`config.mk`:
```
export PLATFORM = ihp-sg13g2
export DESIGN_NAME = spi_frame_loader
export DESIGN_NICKNAME = d
export VERILOG_FILES = /design/src/rtl/spi_frame_loader.sv
export SDC_FILE = /design/constraint.sdc
export NUM_CORES = 1
export LEC_CHECK = 0
export BUFFER_PORTS_ARGS = -buffer_cell sg13g2_buf_2
export CAP_MARGIN = 20
export CORE_MARGIN = 22
export CORE_UTILIZATION = 55
export DETAILED_ROUTE_END_ITERATION = 7
export GPL_TIMING_DRIVEN = 1
export PLACE_DENSITY = 0.9
export SYNTH_ARGS = -nofsm -noshare
export SYNTH_HDL_FRONTEND = slang
export SYNTH_SLANG_ARGS = --single-unit
```
`constraint.sdc`:
```
create_clock -name clk -period 4.93 [get_ports clk]
set_clock_uncertainty 0.15 [all_clocks]
set_input_delay 0.493 -clock clk [delete_from_list [all_inputs] [get_ports clk]]
set_output_delay 0.493 -clock clk [all_outputs]
set_load 0.02 [all_outputs]
```
`src/rtl/spi_frame_loader.sv`:
```
// spi_frame_loader
//   SPI slave that streams words between an external host and a single-port
//   frame RAM. A frame is bounded by spi_ss low. The first byte is a command:
//   0xF0 writes, 0xF8 reads, and anything else makes the slave ignore the
//   rest of the frame. After the command, data words auto-increment the
//   address pointer from 0. Read data is prefetched one word ahead.
//
// Ports
//   clk, rst             system clock; asynchronous active-high reset
//   spi_sclk/ss/mosi     raw SPI pins (asynchronous to clk)
//   spi_miso             registered serial read data, MSB first
//   mem_addr/wdata       RAM address and write data
//   mem_we, mem_re       one-cycle write and read strobes
//   mem_rdata            RAM read data, valid the cycle after mem_re
//   busy                 frame in progress
//   frame_done           pulse at the end of a write frame that stored data
module spi_frame_loader #(
   parameter int DATA_WIDTH  = 8,
   parameter int ADDR_WIDTH  = 10,
   parameter int CPOL        = 0,
   parameter int CPHA        = 0,
   parameter int SYNC_STAGES = 2
) (
   input  logic                  clk,
   input  logic                  rst,
   input  logic                  spi_sclk,
   input  logic                  spi_ss,
   input  logic                  spi_mosi,
   output logic                  spi_miso,
   output logic [ADDR_WIDTH-1:0] mem_addr,
   output logic [DATA_WIDTH-1:0] mem_wdata,
   output logic                  mem_we,
   output logic                  mem_re,
   input  logic [DATA_WIDTH-1:0] mem_rdata,
   output logic                  busy,
   output logic                  frame_done
);

   localparam int   CW          = $clog2(DATA_WIDTH + 1);
   localparam logic CPOL_L      = (CPOL != 0);
   localparam logic SAMPLE_FALL = (CPOL != 0) ^ (CPHA != 0);

   typedef enum logic [2:0] {IDLE, CMD, WRITE, READ, IGNORE} state_t;

   state_t                  state;
   logic [SYNC_STAGES-1:0]  sclk_sync, ss_sync, mosi_sync;
   logic                    sclk_hist, ss_hist;
   logic                    armed;
   logic [CW-1:0]           cnt;
   logic [DATA_WIDTH-1:0]   rx, tx;
   logic [ADDR_WIDTH-1:0]   ptr;
   logic                    wrote;
   logic                    re_pend;

   logic                    sclk_s, ss_s, mosi_s;
   logic                    sclk_rise, sclk_fall, ss_rise, ss_fall;
   logic                    sample_edge, shift_edge;
   logic [DATA_WIDTH-1:0]   word_in;
   logic                    word_last, cmd_last;

   assign sclk_s      = sclk_sync[SYNC_STAGES-1];
   assign ss_s        = ss_sync[SYNC_STAGES-1];
   assign mosi_s      = mosi_sync[SYNC_STAGES-1];
   assign sclk_rise   = sclk_s & ~sclk_hist;
   assign sclk_fall   = ~sclk_s & sclk_hist;
   assign ss_rise     = ss_s & ~ss_hist;
   assign ss_fall     = ~ss_s & ss_hist;
   assign sample_edge = SAMPLE_FALL ? sclk_fall : sclk_rise;
   assign shift_edge  = SAMPLE_FALL ? sclk_rise : sclk_fall;
   assign word_in     = {rx[DATA_WIDTH-2:0], mosi_s};
   assign word_last   = (cnt == CW'(DATA_WIDTH - 1));
   assign cmd_last    = (cnt == CW'(7));

   always_ff @(posedge clk or posedge rst) begin
      if (rst) begin
         sclk_sync  <= {SYNC_STAGES{CPOL_L}};
         // ss resets low so a frame already running at reset release shows
         // no falling edge; armed then keeps IDLE deaf until ss has been high.
         ss_sync    <= '0;
         mosi_sync  <= '0;
         sclk_hist  <= CPOL_L;
         ss_hist    <= 1'b0;
         armed      <= 1'b0;
         state      <= IDLE;
         cnt        <= '0;
         rx         <= '0;
         tx         <= '0;
         ptr        <= '0;
         wrote      <= 1'b0;
         re_pend    <= 1'b0;
         spi_miso   <= 1'b0;
         mem_addr   <= '0;
         mem_wdata  <= '0;
         mem_we     <= 1'b0;
         mem_re     <= 1'b0;
         busy       <= 1'b0;
         frame_done <= 1'b0;
      end else begin
         sclk_sync  <= {sclk_sync[SYNC_STAGES-2:0], spi_sclk};
         ss_sync    <= {ss_sync[SYNC_STAGES-2:0], spi_ss};
         mosi_sync  <= {mosi_sync[SYNC_STAGES-2:0], spi_mosi};
         sclk_hist  <= sclk_s;
         ss_hist    <= ss_s;
         if (ss_s) armed <= 1'b1;
         mem_we     <= 1'b0;
         mem_re     <= 1'b0;
         frame_done <= 1'b0;
         re_pend    <= mem_re;

         // ss rise wins over any sample edge in the same cycle; a partial
         // word is simply dropped.
         if (state != IDLE && ss_rise) begin
            state      <= IDLE;
            busy       <= 1'b0;
            spi_miso   <= 1'b0;
            cnt        <= '0;
            frame_done <= (state == WRITE) && wrote;
            wrote      <= 1'b0;
         end else begin
            case (state)
               IDLE: begin
                  if (ss_fall && armed) begin
                     state <= CMD;
                     cnt   <= '0;
                     busy  <= 1'b1;
                  end
               end
               CMD: begin
                  if (sample_edge) begin
                     rx  <= word_in;
                     cnt <= cnt + 1'b1;
                     if (cmd_last) begin
                        cnt <= '0;
                        ptr <= '0;
                        case (word_in[7:0])
                           8'hF0: state <= WRITE;
                           8'hF8: begin
                              state    <= READ;
                              mem_re   <= 1'b1;
                              mem_addr <= '0;
                           end
                           default: state <= IGNORE;
                        endcase
                     end
                  end
               end
               WRITE: begin
                  if (sample_edge) begin
                     rx  <= word_in;
                     cnt <= cnt + 1'b1;
                     if (word_last) begin
                        cnt       <= '0;
                        mem_we    <= 1'b1;
                        mem_addr  <= ptr;
                        mem_wdata <= word_in;
                        ptr       <= ptr + 1'b1;
                        wrote     <= 1'b1;
                     end
                  end
               end
               READ: begin
                  // tx holds the bits not yet on the pin. With CPHA=0 the
                  // MSB goes out at load time, so the trailing edge right
                  // after a word boundary (cnt==0) must not advance.
                  if (re_pend) begin
                     if (CPHA == 0) begin
                        spi_miso <= mem_rdata[DATA_WIDTH-1];
                        tx       <= {mem_rdata[DATA_WIDTH-2:0], 1'b0};
                     end else begin
                        tx       <= mem_rdata;
                     end
                  end else if (shift_edge && (CPHA != 0 || cnt != '0)) begin
                     spi_miso <= tx[DATA_WIDTH-1];
                     tx       <= {tx[DATA_WIDTH-2:0], 1'b0};
                  end
                  if (sample_edge) begin
                     cnt <= cnt + 1'b1;
                     if (word_last) begin
                        cnt      <= '0;
                        ptr      <= ptr + 1'b1;
                        mem_addr <= ptr + 1'b1;
                        mem_re   <= 1'b1;
                     end
                  end
               end
               IGNORE: ;
               default: state <= IDLE;
            endcase
         end
      end
   end

endmodule

```
==> summary.md, run 1 <==
| Metric | Value |
|---|---|
| Mapped Cells | 285 |
| TritonCTS Buffers | 17 |
| Syn. warnings | 1 |
| Hold Crit Class | flop to flop |
| Largest net degree at the start of global routing | 17 |
| CP Cell Sequence | nand2b_2 -> nand4_1 -> buf_1 -> or3_1 -> buf_1 -> o21ai_1 -> o21ai_1 |
| Final Hold Fails | 0 |
| Antenna viol nets, final | 0 |
| Path type of the worst setup path | flop to flop |
| R2R Path Start | ss_hist |
| Top post-synthesis cells by count | 65 x dfrbpq_1, 28 x mux2_1, 24 x o21ai_1 |
| Core Rows | 26 |
| CTS Root Cell | buf_4 |
| RSZ-0062 raised after global routing | false |
| Synth top area cells | dfrbpq_1 57%, mux2_1 9.1%, o21ai_1 3.9% |
| Tapcells | 0 |
| Final setup margin | 3.30 ns |
| First-pass GRT wire length | 14,700 µm |
| Tot GR Track Use | 0.0633 |
| Post-CTS Setup Bufs | 0 |
| Layout area overhead | 14.1% |
| Full die area | 21,000 µm² |
| Vias in the first global route | 2,335 |
| Clock period minus worst slack | 1.63 ns |
| Share of cells above drive strength 1 | 0.169 |
| Flops & latches, synth | 65 |
| Hold endpoint | ss_sync[1] |
| Fin area | 6390 µm² |
| Critical Path RT | 4.99 ns |
| DR pass1 iterations | 4 |
| R2r setup slk | 3.30 ns |
| Hold path depth | 0 |
| Register area share after synthesis | 0.568 |
| Area occupied by multi-input gates | 2190 µm² |
| Setup TNS | 0 ns |
| Max Slew Vio Count | 0 |
| Drt wl/cell | 25.8 µm |
| # port buffers | 35 |
| Routed vias/inst | 6.32 |
| Cell depth of the worst flop-to-flop path | 7 |
| Worst rel slew slack | 0.813 |
| LEAKAGE | 259 nW |
| Layout Nets | 362 |
| Peak VDD IR | 1.39 mV |
| R2r endpoint | ptr[1] |
| Post-synth top area share | 0.568 |
| H-tree Lvls | 4 |
| Power density cells | 210 nW/µm² |
| Placed wire-length estimate | 6910 µm |
| Die Wd | 145 µm |
| Placed inst area | 5920 µm² |
| DR vias | 2,287 |
| Outcome | finished, violations left |
| CP peak stage delay | 0.23 ns |
| Initial DRC count | 173 |
| Failing checks | max-fanout violations |
| Critical Path Fanout Max | 8 |
| Cell taking the most area after synthesis | dfrbpq_1 |
| Core area | 9910 µm² |
| GP Congestion | 0.493 |
| Most common cell in the netlist | dfrbpq_1 |
| IO Pins | 36 |
| Synth Net Count | 298 |
| CTS sink count | 65 |
| Fill cells | 472 |
| Tcrit/Tclk final | 0.331 |
| Mean Syn Cell Area | 19.7 µm² |
| Leading register cell type out of synthesis | dfrbpq_1 |
| Worst setup EP type | flop |
| Final number of setup-violating endpoints | 0 |
| Total gr overflow | 0 |
| Pins over their fanout limit | 1 |
| FF/Latch Area | 3180 µm² |
| Max-Cap Viols | 0 |
| Hold_sp | ss_sync[0] |
| Final hold slack | 0.0437 ns |
| Max frequency | 613 MHz |
| Starting Density | 0.566 |
| Power, Total | 1.34 mW |
| Critical-path top delay cell | dfrbpq_1 |
| Clk buf depth | 2 |
| Worst-path clk slew | 0.03 ns |
| Clock latency at the later pin of the worst-skew pair | 0.34 ns |
| Antenna violations before repair | 0 |
| Slew @ Worst Pin | 0.470 ns |
| Hold_buf cts | 0 |
| Resized Gates After CTS | 0 |
| Synth unique cells | 32 |
| Worst slack, placed | 3.06 ns |
| Worst setup SP type | flop |
| DRC violations left | 0 |
| Drt total wl | 9320 µm |
| CTS tree | built |
| Die Height | 145 µm |
| Syn Std Cell Area | 5600 µm² |
| Critical Path AT | 1.69 ns |
| Diode count | 0 |
worst max-delay path: cells and delay by family (launching register included):
| family | cells | cell delay (ns) |
|---|---|---|
| AND/OR/NAND/NOR | 3 | 0.60 |
| AO/OA/AOI/OAI | 2 | 0.18 |
| flip-flops | 1 | 0.23 |
| buffers and inverters | 2 | 0.34 |
per-stage QoR:
stage / instances / util
final: 362 / 0.645
after global routing: 362 / 0.645
after CTS: 362 / 0.645
after detailed placement: 330 / 0.598
after global placement: 330 / 0.598
after floorplan: 285 / -
registers in the layout (all words and copies together) (netlist names), 3 cells and up:
| name | flops |
|---|---|
| mem_addr | 10 |
| ptr | 10 |
| mem_wdata | 8 |
| rx | 7 |
| tx | 7 |
| cnt | 4 |
| state | 3 |
logic make-up (layout without fill, tap and decap cells):
kind of cell | after synthesis | in the layout | synth area share
buffers and inverters | 23 | 100 | 0.0405
and+or+nand+nor | 106 | 106 | 0.178
xor gates and xnor gates | 11 | 11 | 0.0285
DFF | 65 | 65 | 0.568
muxes | 28 | 28 | 0.0906
AOI/OAI and AO/OA | 52 | 52 | 0.0945
worst max-delay path by stage:
stage	startpoint	to	slack, ns	depth (start not counted)
2_1_floorplan	rst	armed	2.94	1
3_3_place_gp	rst	tx[3]	3.10	6
3_5_place_dp	rst	tx[4]	3.06	6
4_1_cts	ss_hist	ptr[2]	3.32	7
5_1_grt	cnt[0]	mem_addr[9]	3.20	7
6_report	ss_hist	ptr[1]	3.30	7
layout by cell type (no fill, tap or decap), drive strengths merged:
master / n
buf: 77
a221oi: 2
mux2: 28
dfrbpq: 65
nor4: 10
nand2: 19
and4: 1
a21oi: 13
nor2b: 5
xnor2: 7
nand3b: 1
nand3: 8
nor2: 24
nand4: 4
or3: 2
nor3: 14
xor2: 4
o21ai: 24
or2: 4
a21o: 13
nand2b: 5
and2: 5
and3: 4
inv: 23
power breakdown:
part | switching, mW | internal [mW]
registers | 0.0347 | 0.769
logic | 0.0751 | 0.0550
clock network | 0.156 | 0.254
layout make-up:
class,instances,share of cell area
clock buffers,17,0.0613
multi-input cells,197,0.343
repair buffers,60,0.0780
inverters,8,0.00681
flip-flops and latches,65,0.498
clock inverters,15,0.0128
metal layers:
| metal | up-vias | part of all wire | routed length (µm) | track usage |
|---|---|---|---|---|
| Metal1 | 1190 | - | - | - |
| Metal2 | 1015 | 0.55 | 5130 | 0.172 |
| Metal3 | 82 | 0.41 | 3800 | 0.0914 |
| Metal4 | 0 | 0.042 | 391 | 0 |
| Metal5 | - | 0 | 0 | 0 |
(Power assumes the default switching activity.)
==> run 2: changes to the inputs <==
--- a/config.mk
+++ b/config.mk
@@ -8,10 +8,10 @@
 export BUFFER_PORTS_ARGS = -buffer_cell sg13g2_buf_2
 export CAP_MARGIN = 20
 export CORE_MARGIN = 22
-export CORE_UTILIZATION = 55
+export CORE_UTILIZATION = 52
 export DETAILED_ROUTE_END_ITERATION = 7
 export GPL_TIMING_DRIVEN = 1
-export PLACE_DENSITY = 0.9
+export PLACE_DENSITY = 0.89
 export SYNTH_ARGS = -nofsm -noshare
 export SYNTH_HDL_FRONTEND = slang
 export SYNTH_SLANG_ARGS = --single-unit
==> constraint.sdc (replaced) <==
create_clock -name clk -period 1.3 [get_ports clk]
set_clock_uncertainty 0.15 [all_clocks]
set_input_delay 0.13 -clock clk [delete_from_list [all_inputs] [get_ports clk]]
set_output_delay 0.13 -clock clk [all_outputs]
set_load 0.02 [all_outputs]
==> summary.md, run 2 (synthesized netlist as in run 1, its figures left out) <==
| Metric | Value |
|---|---|
| Hold Crit Class | flop to flop |
| GP Congestion | 0.484 |
| RSZ-0062 raised after global routing | true |
| Max Slew Vio Count | 0 |
| Leading cell type in the layout, fill and taps excluded | buf_1 |
| Routed vias/inst | 6.22 |
| Core area | 10,600 µm² |
| Critical Path RT | 1.36 ns |
| Path type of the worst setup path | flop to flop |
| # port buffers | 35 |
| R2R Path Start | cnt[0] |
| Pins over their fanout limit | 1 |
| Vias in the first global route | 2,518 |
| Hold endpoint | ss_sync[1] |
| R2r setup slk | -0.04 ns |
| DR vias | 2,649 |
| Clk buf depth | 2 |
| Core Rows | 27 |
| Peak VDD IR | 8.81 mV |
| Full die area | 21,900 µm² |
| Drt wl/cell | 25.1 µm |
| Failing checks | max-fanout violations, negative setup slack |
| Tot GR Track Use | 0.0635 |
| Slew @ Worst Pin | 0.276 ns |
| Tcrit/Tclk final | 1.03 |
| Utilization after layout | 0.673 |
| Die Wd | 148 µm |
| R2r endpoint | mem_wdata[2] |
| Power density cells | 738 nW/µm² |
| CTS sink count | 65 |
| CTS tree | built |
| Placed wire-length estimate | 7290 µm |
| Critical Path AT | 1.40 ns |
| Final Hold Fails | 0 |
| LEAKAGE | 277 nW |
| Max-Cap Viols | 0 |
| Cell depth of the worst flop-to-flop path | 7 |
| Layout area overhead | 27.1% |
| Hold_sp | ss_sync[0] |
| Clock period minus worst slack | 1.34 ns |
| Largest net degree at the start of global routing | 17 |
| Hold path depth | 0 |
| Drt total wl | 10,700 µm |
| H-tree Lvls | 4 |
| Worst setup SP type | flop |
| Diode count | 0 |
| Placed cell count | 361 |
| Clock latency at the later pin of the worst-skew pair | 0.33 ns |
| Tapcells | 0 |
| DR pass1 iterations | 4 |
| TritonCTS Buffers | 17 |
| Finished Layout Cells | 426 |
| Critical Path Fanout Max | 8 |
| Worst-path clk slew | 0.03 ns |
| Top flop regs | mem_addr (10), ptr (10), mem_wdata (8) |
| Share of cells above drive strength 1 | 0.221 |
| Final number of setup-violating endpoints | 17 |
| Antenna viol nets, final | 0 |
| Final setup margin | -0.0392 ns |
| Worst rel slew slack | 0.890 |
| Commonest cells after routing, fill and taps aside | 60 x buf_1, 58 x dfrbpq_1, 46 x buf_2, 28 x mux2_1, 24 x o21ai_1 |
| Outcome | finished, violations left |
| CTS Root Cell | buf_4 |
| Total gr overflow | 0 |
| Layout Nets | 426 |
| Antenna violations before repair | 0 |
| Worst slack, placed | -0.0449 ns |
| Initial DRC count | 134 |
| IO Pins | 36 |
| Worst setup EP type | flop |
| Starting Density | 0.530 |
| Max frequency | 747 MHz |
| DRC violations left | 0 |
| First-pass GRT wire length | 15,600 µm |
| Die Height | 148 µm |
run 2: changes by cell type in the layout (fill, tap and decap cells not counted), moves of 3 or more:
cell / delta
buf_1: +35
buf_2: +11
buf_8: +4
dfrbpq_1: -7
dfrbpq_2: +7
dlygate4sd3_1: +12
nor3_1: -3
nor3_2: +3
run 2: how the worst max path moves through the flow:
stage / cells after the start / from / endpoint
finish: 7 / cnt[0] / mem_wdata[2]
global route: 7 / cnt[0] / mem_wdata[2]
CTS: 8 / sclk_sync[1] / mem_addr[4]
detailed placement: 7 / cnt[2] / ptr[6]
global placement: 7 / sclk_sync[1] / ptr[7]
floorplan: 6 / ss_hist / mem_wdata[0]
run 2: worst max-delay path, cell delays in order (launching register included):
cell and delay [ns]:
dfrbpq_2 0.19, nor2b_2 0.11, nand4_1 0.12, buf_2 0.13, buf_1 0.09, or3_1 0.17, buf_8 0.11, mux2_1 0.15
run 2: per-layer routing:
metal,wire [µm],vias up,GRT usage
Metal1,-,1323,-
Metal2,5900,1198,0.167
Metal3,4100,128,0.0952
Metal4,713,0,0.00107
Metal5,0,-,0
run 2: cell type report:
class	count	area, µm²
inverters	8	45.4
repair buffers	124	1170
clock buffers	17	392
clock inverters	15	81.6
multi-input cells	197	2240
fillers	442	3460
flip-flops and latches	65	3200
run 2: timing repair:
action	in CTS	in global routing
hold endpoints to repair	12	0
pin swaps	1	10
hold buffers	12	0
setup buffers	2	19
setup endpoints to repair	8	32
cloned	0	0
gates resized for setup	2	23
run 2: per-stage QoR:
step                hold WS [ns]  TNS [ns]  area [µm²]  total power, mW
floorplan                 0.0122         0        5610             3.44
global placement          0.0344         0        6180             3.58
detailed placement        0.0342   -0.0660        6180             3.62
CTS                       0.0430         0        6870             5.19
global route              0.0449     -1.25        7120             5.43
finish                    0.0429    -0.308        7120             5.26
run 2: power by group:
part | switching, mW | total, mW | internal [mW]
Sequential | 0.120 | 3.05 | 2.93
Clock | 0.595 | 1.56 | 0.960
Combinational | 0.355 | 0.651 | 0.296
Total | 1.07 | 5.26 | 4.18
==> run 3: changes to the inputs <==
==> constraint.sdc (replaced) <==
create_clock -name clk -period 1.3 [get_ports clk]
set_clock_uncertainty 0.15 [all_clocks]
set_input_delay 0.065 -clock clk [delete_from_list [all_inputs] [get_ports clk]]
set_output_delay 0.065 -clock clk [all_outputs]
set_load 0.02 [all_outputs]
==> summary.md, run 3 (synthesized netlist as in run 1, its figures left out) <==
| Metric | Value |
|---|---|
| Outcome | finished, violations left |
| Failing checks | max-fanout violations |
| H-tree Lvls | 4 |
| Power, Total | 5.25 mW |
| Full die area | 21,900 µm² |
| Crit. path cell count | 5 |
| CP peak stage delay | 0.27 ns |
| DR WL Metal3 | 4040 µm |
| Die Height | 148 µm |
| GRT Metal4 Usage | 0.00363 |
| Antenna violations before repair | 0 |
| GR Util Metal2 | 0.195 |
| CP Cell Sequence | and4_1 -> nand4_1 -> xnor2_1 -> nor2_1 -> a21o_1 |
| Logic pwr share | 0.124 |
| Clock network power share | 0.295 |
| Switching Share | 0.202 |
| Worst rel slew slack | 0.905 |
| LEAKAGE | 279 nW |
| Peak VDD IR | 7.39 mV |
| Worst setup SP type | flop |
| Core area | 10,600 µm² |
| Metal3 Resource Use GR | 0.0920 |
| Leading cell type in the layout, fill and taps excluded | dfrbpq_1 |
| Share of cells above drive strength 1 | 0.219 |
| Core Rows | 27 |
| Wl on Metal2 | 6160 µm |
| Drt wl/cell | 26.3 µm |
| Setup TNS | 0 ns |
| Critical Path AT | 1.35 ns |
| # port buffers | 35 |
| Fill cells | 450 |
| RSZ-0062 raised after global routing | true |
| Critical Path RT | 1.36 ns |
| Utilization after layout | 0.664 |
| Initial DRC count | 196 |
| Finished Layout Cells | 416 |
| Max Slew Vio Count | 0 |
| Routed vias/inst | 6.29 |
| Hold Crit Class | flop to flop |
| TritonCTS Buffers | 17 |
| Clk buf depth | 2 |
| Net load switching power | 1.06 mW |
| Critical Path Fanout Max | 6 |
| Final number of setup-violating endpoints | 0 |
| Tapcells | 0 |
| Part of the power in registers | 0.580 |
| Power density cells | 747 nW/µm² |
| Metal4 WL | 698 µm |
| Internal power | 4.19 mW |
| R2r setup slk | 0.01 ns |
| Pins over their fanout limit | 1 |
| Placed wire-length estimate | 7540 µm |
| Vias in the first global route | 2,539 |
| CTS sink count | 65 |
| Placed cell count | 358 |
| Top flop regs | mem_addr (10), ptr (10), mem_wdata (8) |
| Layout area overhead | 25.4% |
| Antenna viol nets, final | 0 |
| R2r endpoint | mem_addr[6] |
| CTS Root Cell | buf_4 |
| Hold path depth | 0 |
| Crit path buf inv count | 0 |
| Final setup margin | 0.0108 ns |
| Worst slack, placed | -0.0184 ns |
| Worst setup EP type | flop |
| DR pass1 iterations | 4 |
| Crit-path leading delay family | simple AND/OR/NAND/NOR gates |
| Hold endpoint | mosi_sync[1] |
| Drt total wl | 11,000 µm |
| DR vias | 2,618 |
| Largest net degree at the start of global routing | 17 |
| Path type of the worst setup path | flop to flop |
| Clock period minus worst slack | 1.29 ns |
| Final Hold Fails | 0 |
| Max-Cap Viols | 0 |
| Slew @ Worst Pin | 0.239 ns |
| Die Wd | 148 µm |
| Cell depth of the worst flop-to-flop path | 5 |
| R2R Path Start | ptr[3] |
| Critical-path top delay cell | and4_1 |
| IO Pins | 36 |
| Hold_sp | mosi_sync[0] |
| Tot GR Track Use | 0.0692 |
| Total gr overflow | 0 |
| CTS tree | built |
| Worst-path clk slew | 0.03 ns |
| Diode count | 0 |
| Tcrit/Tclk final | 0.992 |
| First-pass GRT wire length | 16,600 µm |
| Layout Nets | 416 |
| DRC violations left | 0 |
| Clock latency at the later pin of the worst-skew pair | 0.33 ns |
| Commonest cells after routing, fill and taps aside | 57 x dfrbpq_1, 52 x buf_1, 43 x buf_2, 28 x mux2_1, 24 x o21ai_1 |
| Starting Density | 0.530 |
| GR peak layer | Metal2 |
| GP Congestion | 0.485 |
| Max frequency | 776 MHz |
## run 3: changes by cell type in the layout (fill, tap and decap cells not counted), moves of 2 or more
| cell | before | now |
|---|---|---|
| buf_4 | 3 | 6 |
| buf_2 | 46 | 43 |
| nor3_2 | 5 | 3 |
| buf_8 | 20 | 18 |
| buf_1 | 60 | 52 |
| nor3_1 | 9 | 11 |
## run 3: per-layer routing
| metal | vias to the layer above | part of all wire |
|---|---|---|
| Metal3 | 115 | 0.37 |
| Metal4 | 5 | 0.064 |
| Metal1 | 1304 | - |
| Metal2 | 1194 | 0.56 |
| Metal5 | - | 0.0045 |
## run 3: worst max path at each step
stage	from	to	slack, ns
final	ptr[3]	mem_addr[6]	0.01
after global placement	sclk_sync[1]	ptr[7]	0.04
after detailed placement	rx[3]	mem_addr[3]	-0.02
after floorplan	ss_hist	mem_wdata[0]	0.09
after global routing	state[0]	cnt[1]	-0.03
after CTS	rx[5]	mem_addr[0]	-0.03
## run 3: power by group through the flow
stage          Sequential, mW  Combinational, mW  Clock (mW)
2_1_floorplan            3.02              0.414           0
3_3_place_gp             3.05              0.533           0
3_5_place_dp             3.06              0.564           0
4_1_cts                  3.03              0.612        1.58
6_report                 3.05              0.653        1.55
5_1_grt                  3.06              0.717        1.65
## run 3: metrics by stage
stage	instance area (µm²)	hold WS, ns
global route	7030	0.0161
finish	7030	0.0431
detailed placement	6180	0.00625
floorplan	5610	-0.0528
CTS	6930	0.0278
global placement	6180	0.00679
## run 3: area by class of cell
type / instances / area, µm² / share of cell area
Clock buffer: 17 / 392 / 0.0558
Clock inverter: 15 / 81.6 / 0.0116
Inverter: 8 / 45.4 / 0.00645
Multi-Input combinational cell: 197 / 2230 / 0.317
Sequential cell: 65 / 3200 / 0.455
Timing Repair Buffer: 114 / 1080 / 0.154
## run 3: what timing repair did
| action | 4_1_cts | 5_1_grt |
|---|---|---|
| setup buffers | 9 | 5 |
| endpoints found under the setup margin | 14 | 40 |
| hold endpoints to repair | 15 | 0 |
| hold buffers | 12 | 0 |
| gates resized for setup | 6 | 14 |
| pin swaps | 16 | 10 |
